File: src/rtl/threshold_loader.sv
// threshold_loader: assembles the two-lane threshold write stream into
// per-beam shadow registers and atomically commits trigger/subthreshold
// values to the beam comparators on a validated update strobe.
module threshold_loader #(
  parameter int                NBEAMS       = 46,
  parameter int                TWIDTH       = 18,
  parameter logic [TWIDTH-1:0] DEFAULT_TRIG = 18'h3FFFF,
  parameter logic [TWIDTH-1:0] DEFAULT_SUB  = 18'h3FFFF
) (
  input  logic                     aclk,
  input  logic                     aresetn,
  input  logic [2*TWIDTH-1:0]      thresh_i,
  input  logic [1:0]               thresh_wr_i,
  input  logic [1:0]               thresh_update_i,
  input  logic                     err_clr_i,
  output logic [NBEAMS*TWIDTH-1:0] trig_thresh_o,
  output logic [NBEAMS*TWIDTH-1:0] subthresh_o,
  output logic                     applied_o,
  output logic                     load_err_o,
  output logic                     underflow_o,
  output logic [7:0]               commit_count_o
);

  localparam int NDUAL  = (NBEAMS + 1) / 2;
  localparam int NWORDS = 2 * NDUAL;
  localparam int WCW    = $clog2(NWORDS) + 1;

  // Shadow storage indexed by beam number 2d+k; the last lane1 slot is
  // unused when NBEAMS is odd.
  logic [TWIDTH-1:0] sh_trig  [NWORDS];
  logic [TWIDTH-1:0] sh_delta [NWORDS];
  logic [TWIDTH-1:0] trig_q   [NBEAMS];
  logic [TWIDTH-1:0] sub_q    [NBEAMS];
  logic [TWIDTH-1:0] new_sub  [NBEAMS];

  logic [WCW-1:0] wcnt;
  logic [WCW-1:0] d_sel;
  logic           ld_err;
  logic           uf_any;

  logic wr_any, wr_pair, upd_any, upd_pair, full;
  logic wr_accept, wr_err, upd_valid, upd_err;

  // Decode strobes into accept / error / commit conditions.
  always_comb begin
    wr_any    = |thresh_wr_i;
    wr_pair   = &thresh_wr_i;
    upd_any   = |thresh_update_i;
    upd_pair  = &thresh_update_i;
    full      = (wcnt == WCW'(NWORDS));
    d_sel     = WCW'(NDUAL - 1) - (wcnt >> 1);
    wr_accept = wr_pair && !upd_any && !full;
    wr_err    = !upd_any && ((wr_any && !wr_pair) || (wr_pair && full));
    upd_valid = upd_pair && full && !wr_any && !ld_err;
    upd_err   = upd_any && !upd_valid;
  end

  // Subthreshold = trigger - delta, clamped to zero on underflow.
  always_comb begin
    uf_any = 1'b0;
    for (int b = 0; b < NBEAMS; b++) begin
      if (sh_delta[b] > sh_trig[b]) begin
        new_sub[b] = '0;
        uf_any     = 1'b1;
      end else begin
        new_sub[b] = sh_trig[b] - sh_delta[b];
      end
    end
  end

  // Shadow load, write counter, commit and sticky flags.
  always_ff @(posedge aclk) begin
    if (!aresetn) begin
      for (int i = 0; i < NWORDS; i++) begin
        sh_trig[i]  <= '0;
        sh_delta[i] <= '0;
      end
      for (int b = 0; b < NBEAMS; b++) begin
        trig_q[b] <= DEFAULT_TRIG;
        sub_q[b]  <= DEFAULT_SUB;
      end
      wcnt           <= '0;
      ld_err         <= 1'b0;
      applied_o      <= 1'b0;
      load_err_o     <= 1'b0;
      underflow_o    <= 1'b0;
      commit_count_o <= '0;
    end else begin
      applied_o <= 1'b0;
      if (wr_accept) begin
        for (int i = 0; i < NDUAL; i++) begin
          if (d_sel == WCW'(i)) begin
            if (wcnt[0]) begin
              sh_trig[2*i]   <= thresh_i[TWIDTH-1:0];
              sh_trig[2*i+1] <= thresh_i[2*TWIDTH-1:TWIDTH];
            end else begin
              sh_delta[2*i]   <= thresh_i[TWIDTH-1:0];
              sh_delta[2*i+1] <= thresh_i[2*TWIDTH-1:TWIDTH];
            end
          end
        end
        wcnt <= wcnt + WCW'(1);
      end
      if (wr_err) ld_err <= 1'b1;
      // Any update strobe ends the load, valid or not.
      if (upd_any) begin
        wcnt   <= '0;
        ld_err <= 1'b0;
      end
      if (upd_valid) begin
        for (int b = 0; b < NBEAMS; b++) begin
          trig_q[b] <= sh_trig[b];
          sub_q[b]  <= new_sub[b];
        end
        applied_o      <= 1'b1;
        commit_count_o <= commit_count_o + 8'd1;
      end
      load_err_o  <= wr_err | upd_err | (load_err_o & ~err_clr_i);
      underflow_o <= (upd_valid & uf_any) | (underflow_o & ~err_clr_i);
    end
  end

  // Flatten active thresholds onto the output buses.
  for (genvar b = 0; b < NBEAMS; b++) begin : g_out
    assign trig_thresh_o[b*TWIDTH +: TWIDTH] = trig_q[b];
    assign subthresh_o[b*TWIDTH +: TWIDTH]   = sub_q[b];
  end

endmodule

File: config.mk
export PLATFORM = asap7
export DESIGN_NAME = threshold_loader
export DESIGN_NICKNAME = d
export VERILOG_FILES = /design/src/rtl/threshold_loader.sv
export SDC_FILE = /design/constraint.sdc
export NUM_CORES = 2
export LEC_CHECK = 0
export ABC_AREA = 1
export BUFFER_PORTS_ARGS = -buffer_cell BUFx2_ASAP7_75t_R
export CORE_MARGIN = 1
export CORE_UTILIZATION = 40
export CORNER = BC
export DETAILED_ROUTE_END_ITERATION = 8
export GPL_ROUTABILITY_DRIVEN = 0
export PLACE_DENSITY = 0.68
export SYNTH_ARGS = -nofsm -noshare
export SYNTH_HDL_FRONTEND = slang
export SYNTH_SLANG_ARGS = --single-unit
File: constraint.sdc
# times in ps, capacitances in fF
create_clock -name aclk -period 290 [get_ports aclk]
set_input_delay 43.5 -clock aclk [delete_from_list [all_inputs] [get_ports aclk]]
set_output_delay 43.5 -clock aclk [all_outputs]
set_load 5 [all_outputs]
### After elaboration in Yosys (flattened, before gate mapping)

Memories as Yosys holds them, arrays and structs flattened.
Cells that the tools add are included.

* register bits after elaboration: 19
* bits of input ports: 43
* bits in writable memories: 3312
* logic and storage cells: 808
* output and inout bits: 1667
* memories kept: 4

Memories
* sh_delta: depth 46, width 18, read ports 46, clocked after memory_dff 0, wr ports 46, RTL line 31 `logic [TWIDTH-1:0] sh_delta [NWORDS];`
* sh_trig: depth 46, width 18, read ports 46, clocked after memory_dff 0, wr ports 46, RTL line 30 `logic [TWIDTH-1:0] sh_trig [NWORDS];`
* sub_q: depth 46, width 18, read ports 46, clocked after memory_dff 0, wr ports 46, RTL line 33 `logic [TWIDTH-1:0] sub_q [NBEAMS];`
* trig_q: depth 46, width 18, read ports 46, clocked after memory_dff 0, wr ports 46, RTL line 32 `logic [TWIDTH-1:0] trig_q [NBEAMS];`

* magnitude comparators: 46
* reduce and logical (&&, ||, !) cells: 22
* $add $sub $neg: 49
* equality and inequality tests: 23
* mux-type cells: 466
* bitwise gates (word level): 192

Operator list (number)
* two-way mux 18 bit: 230
* > comparator 18 bit: 46
* subtractor 18 bit: 46
* two-way mux 1 bit: 236
* bitwise OR 1 bit: 187
* == test 7 x 4 -> 1 bit, second input constant: 8
* == test 7 x 5 -> 1 bit, second input constant: 7
* == test 7 x 3 -> 1 bit, second input constant: 4
* == test 7 x 2 -> 1 bit, second input constant: 2
* logical AND 1 bit: 9
* adder 8 x 1 -> 8 bit, second input constant: 1
* adder 7 x 1 -> 7 bit, second input constant: 1
* == test 7 x 1 -> 1 bit, second input constant: 1
* == test 7 x 6 -> 1 bit, second input constant: 1
* logical NOT 7 bit: 1
* subtractor 5 x 6 -> 7 bit, first input constant: 1
* logical NOT 1 bit: 6
* AND reduction 2 bit: 2
* OR reduction 2 bit: 2
* bitwise AND 1 bit: 3
* OR reduction 3 bit: 1
* inverter 1 bit: 2
* logical OR 1 bit: 1

### Depth between registers and ports, before layout

* depth in word-level cells: 49
* gate-level depth with buffers: 17
* mapped depth without buffers: 17

### Least setup slack after synthesis

OpenSTA, ideal clock, no wires.

* kind: reg-to-reg
* from: memory sh_trig[45][0], in the netlist sh_trig[11][18]
* to: memory sub_q[45][0]
* path buffers: 1
* cell stages (with the launch flop): 15
* required time: 275.9 ps
* clock period less this slack: 277.5 ps
* slack: 12.5 ps
* library setup time: 14.1 ps
* arrival time: 263.4 ps
* cell sequence: DFFHQNx1 > INVx1 > NOR2x1 > FAx1 > INVx1 > NOR2x1 > OAI22x1 > OAI21x1 > AOI21x1 > OAI21x1 > AOI21x1 > OAI21x1 > BUFx2 > OAI21x1 > AOI22x1

RTL lines (RTL line)
* from (decl): 30
* to (decl): 33

==> impl_metrics.env <==
export IMPL_async_reset_ff_share_pct=0
export IMPL_p_per_area_mw_per_mm2=14100
export IMPL_layout_cells_non_filler=22500
export IMPL_routed_via_count=180000
export IMPL_ys_warn_count=4
export IMPL_initial_core_util_pct=40.1
export IMPL_worstPathCellList="INVx1, NOR2x1, FAx1, NAND2x1, AOI21x1, AOI21x1, OAI21x1, AOI21x1, NOR2x1, NAND2x2, NOR3x1, NAND3x1, OAI21x1, NAND2x1"
export IMPL_syn_num_nets=19000
export IMPL_max_freq_mhz=3340
export IMPL_rsz0062_at_grt="yes"
export IMPL_fin_nets=21500
export IMPL_drc=0
export IMPL_setup_violations=42
export IMPL_root_buffer="BUFx16f"
export IMPL_cts_tree="built"
export IMPL_io_pins=1710
export IMPL_synth_avg_cell_area_sq_um=0.127
export IMPL_p_clk_share_pct=42.6
export IMPL_core_area_sq_mm=0.00601
export IMPL_cp_start_kind="flop"
export IMPL_cp_top_family="simple AND/OR/NAND/NOR gates"
export IMPL_netlist_instances=18900
export IMPL_synthFlopType="DFFHQNx1"
export IMPL_maxCapViolCount=0
export IMPL_crit_path_end_kind="flop"
export IMPL_power_mw=38.9
export IMPL_dr_pass1_iters=8
export IMPL_dp_cells=21900
export IMPL_critPathKind="flop to flop"
export IMPL_hpwlAfterDp_mm=63.1
export IMPL_ys_types=45
export IMPL_cts_buffers=176
export IMPL_hold_class="primary input to flop"
export IMPL_status="finished, violations left"
export IMPL_synth_area_sq_mm=0.00241
export IMPL_grt_pass1_vias=152000
export IMPL_ys_seq_elements=3331
export IMPL_drive_gt1_share_pct=27.3
export IMPL_slew_headroom_pct=-3.74
export IMPL_clkTransAtPathRegs_ps=18
export IMPL_cpMaxStageDelayCell="DFFHQNx1"
export IMPL_worst_hold_slack_ps=23.2
export IMPL_insertion_delay_ps=117
export IMPL_h_tree_depth=4
export IMPL_grtUsageTotal_pct=14.5
export IMPL_grt_overflow=0
export IMPL_post_route_min_period_ps=300
export IMPL_routed_wirelength_mm=81.0
export IMPL_port_buffers=1709
export IMPL_antenna_cells=0
export IMPL_path_buf_inv=1
export IMPL_wl_per_cell_microns=3.60
export IMPL_placementRows=287
export IMPL_worst_slew_pin_slew_ps=332
export IMPL_power_frac_comb_pct=11.6
export IMPL_intPower_mw=29.2
export IMPL_die_area_sq_mm=0.00633
export IMPL_slowest_delay_ps=41
export IMPL_crit_arrival_ps=392
export IMPL_path_max_fanout=3
export IMPL_sw_frac_of_total_pct=24.8
export IMPL_ant_nets=0
export IMPL_p_seq_share_pct=45.8
export IMPL_violations="slew limit, setup timing"
export IMPL_grt_max_degree=73
export IMPL_clk_path_buf_depth=4
export IMPL_finalCritPeriodShare_pct=103
export IMPL_drt_iter0_markers=3981
export IMPL_die_w_microns=79.6
export IMPL_worst_slack_ps=-9.76
export IMPL_cp_common_cell="AOI21x1"
export IMPL_utilization_pct=45.9
export IMPL_clock_skew_ps=20.3
export IMPL_power_switching_mw=9.66
export IMPL_grt_pass1_wl_mm=108
export IMPL_p_leak_nw=2110
export IMPL_finalHoldViolCount=0
export IMPL_synth_seq_area_share_pct=40.3
export IMPL_area_growth_syn_to_layout_pct=14.4
export IMPL_viasPerCell=8.00
export IMPL_cp_required_ps=383
export IMPL_die_y_microns=79.6
export IMPL_slew_viol_final=5
export IMPL_clock_sinks=3331
export IMPL_peakVddDrop_mv=10.2
export IMPL_setup_tns_ps=-74.5
[layer usage]
layer  routed length (microns)  global-route usage [%]  up-vias
M1                           -                       -    65500
M5                        2600                    2.68       18
M4                       11300                    5.26     1640
M2                       28500                    33.3   100000
M6                          18                 0.00779        2
M7                           0                       0        -
M3                       38500                    29.6    12700
[metrics by stage]
stage,cell area [sq um],setup slack [ps]
after floorplan,2410,12.5
after global placement,2620,-11.7
after detailed placement,2620,-13.9
after CTS,2740,-9.31
after global routing,2760,-14.1
final,2760,-9.76
[logic make-up (layout without fill, tap and decap cells)]
family,after synthesis,count (layout),share of synthesized area (%)
adder cells (fa/ha/maj),210,210,1.28
XOR/XNOR,1073,1073,7.15
AO/OA/AOI/OAI,5354,5354,25.5
AND/OR/NAND/NOR,4253,4254,15.9
flip-flops,3331,3331,40.3
buffers and inverters,4696,7276,9.87
[Yosys cell counts (242+ instances only)]
cell	number	area [sq um]
AOI21x1	510	59.5
DFFHQNx1	3331	971
XOR2x2	605	97.0
OAI21x1	531	61.9
AO22x1	289	37.9
AO21x1	1948	170
BUFx2	774	56.4
AND2x2	575	50.3
NAND2x1	1028	89.9
AOI22x1	1256	183
OA21x2	242	24.7
XNOR2x2	468	75.1
INVx1	3706	162
NOR2x1	2205	193
[power by group through the flow]
stage / clock (mW) / combinational (mW) / sequential (mW)
floorplan: 0 / 3.46 / 18.4
global placement: 0 / 4.32 / 18.4
detailed placement: 0 / 4.34 / 18.4
CTS: 16.6 / 4.42 / 17.8
global route: 17.1 / 4.66 / 17.8
finish: 16.6 / 4.50 / 17.8
[state kept, by name, indices dropped and copies added (netlist names)]
name,cells
commit_count_o,8
sub_q,828
trig_q,828
sh_trig,828
load_err_o,1
underflow_o,1
ld_err,1
wcnt,7
applied_o,1
sh_delta,828
[layout make-up]
cell class / count / area (sq um)
clock inverters: 61 / 10.0
flip-flops and latches: 3331 / 971
inverters: 3708 / 162
fillers: 28800 / 3250
repair buffers: 3253 / 286
clock buffers: 254 / 93.7
well taps: 1007 / 29.4
multi-input cells: 10900 / 1200
[final timing paths]
path	depth (start not counted)	to	from	slack, ps
setup reg to reg	14	underflow_o	sh_trig[10][0]	-10
hold reg to reg	1	trig_q[0][261]	sh_trig[3][45]	31
setup / recovery	14	underflow_o	sh_trig[10][0]	-10
hold / removal	4	sh_trig[4][38]	thresh_i[2]	23
[tightest hold or removal path, stage by stage]
cell and delay (ps):
BUFx2 10, BUFx2 26, BUFx3 30, AO21x1 22
[layout by cell type (no fill, tap or decap), types with 189 or more instances in the layout]
| cell | Yosys | final |
|---|---|---|
| AOI21x1 | 510 | 510 |
| BUFx24 | 0 | 189 |
| XOR2x2 | 605 | 605 |
| AOI22x1 | 1256 | 1256 |
| AND2x2 | 575 | 570 |
| BUFx6f | 1 | 336 |
| AO32x1 | 241 | 241 |
| INVx1 | 3706 | 3697 |
| DFFHQNx1 | 3331 | 3326 |
| AO21x1 | 1948 | 1928 |
| NAND2x1 | 1028 | 1024 |
| AND3x1 | 201 | 197 |
| AO221x1 | 230 | 230 |
| BUFx3 | 206 | 964 |
| NOR2x1 | 2205 | 2197 |
| BUFx2 | 774 | 1896 |
| AO22x1 | 289 | 283 |
| XNOR2x2 | 468 | 468 |
| OA21x2 | 242 | 242 |
| OAI21x1 | 531 | 531 |
[what timing repair did]
action,in CTS,in global routing
setup endpoints to repair,487,1144
pin swaps,23,73
hold endpoints to repair,589,0
hold buffers,170,0
resized for setup,39,200
setup buffers,10,67
cloned,2,24
(Power assumes the default switching activity.)
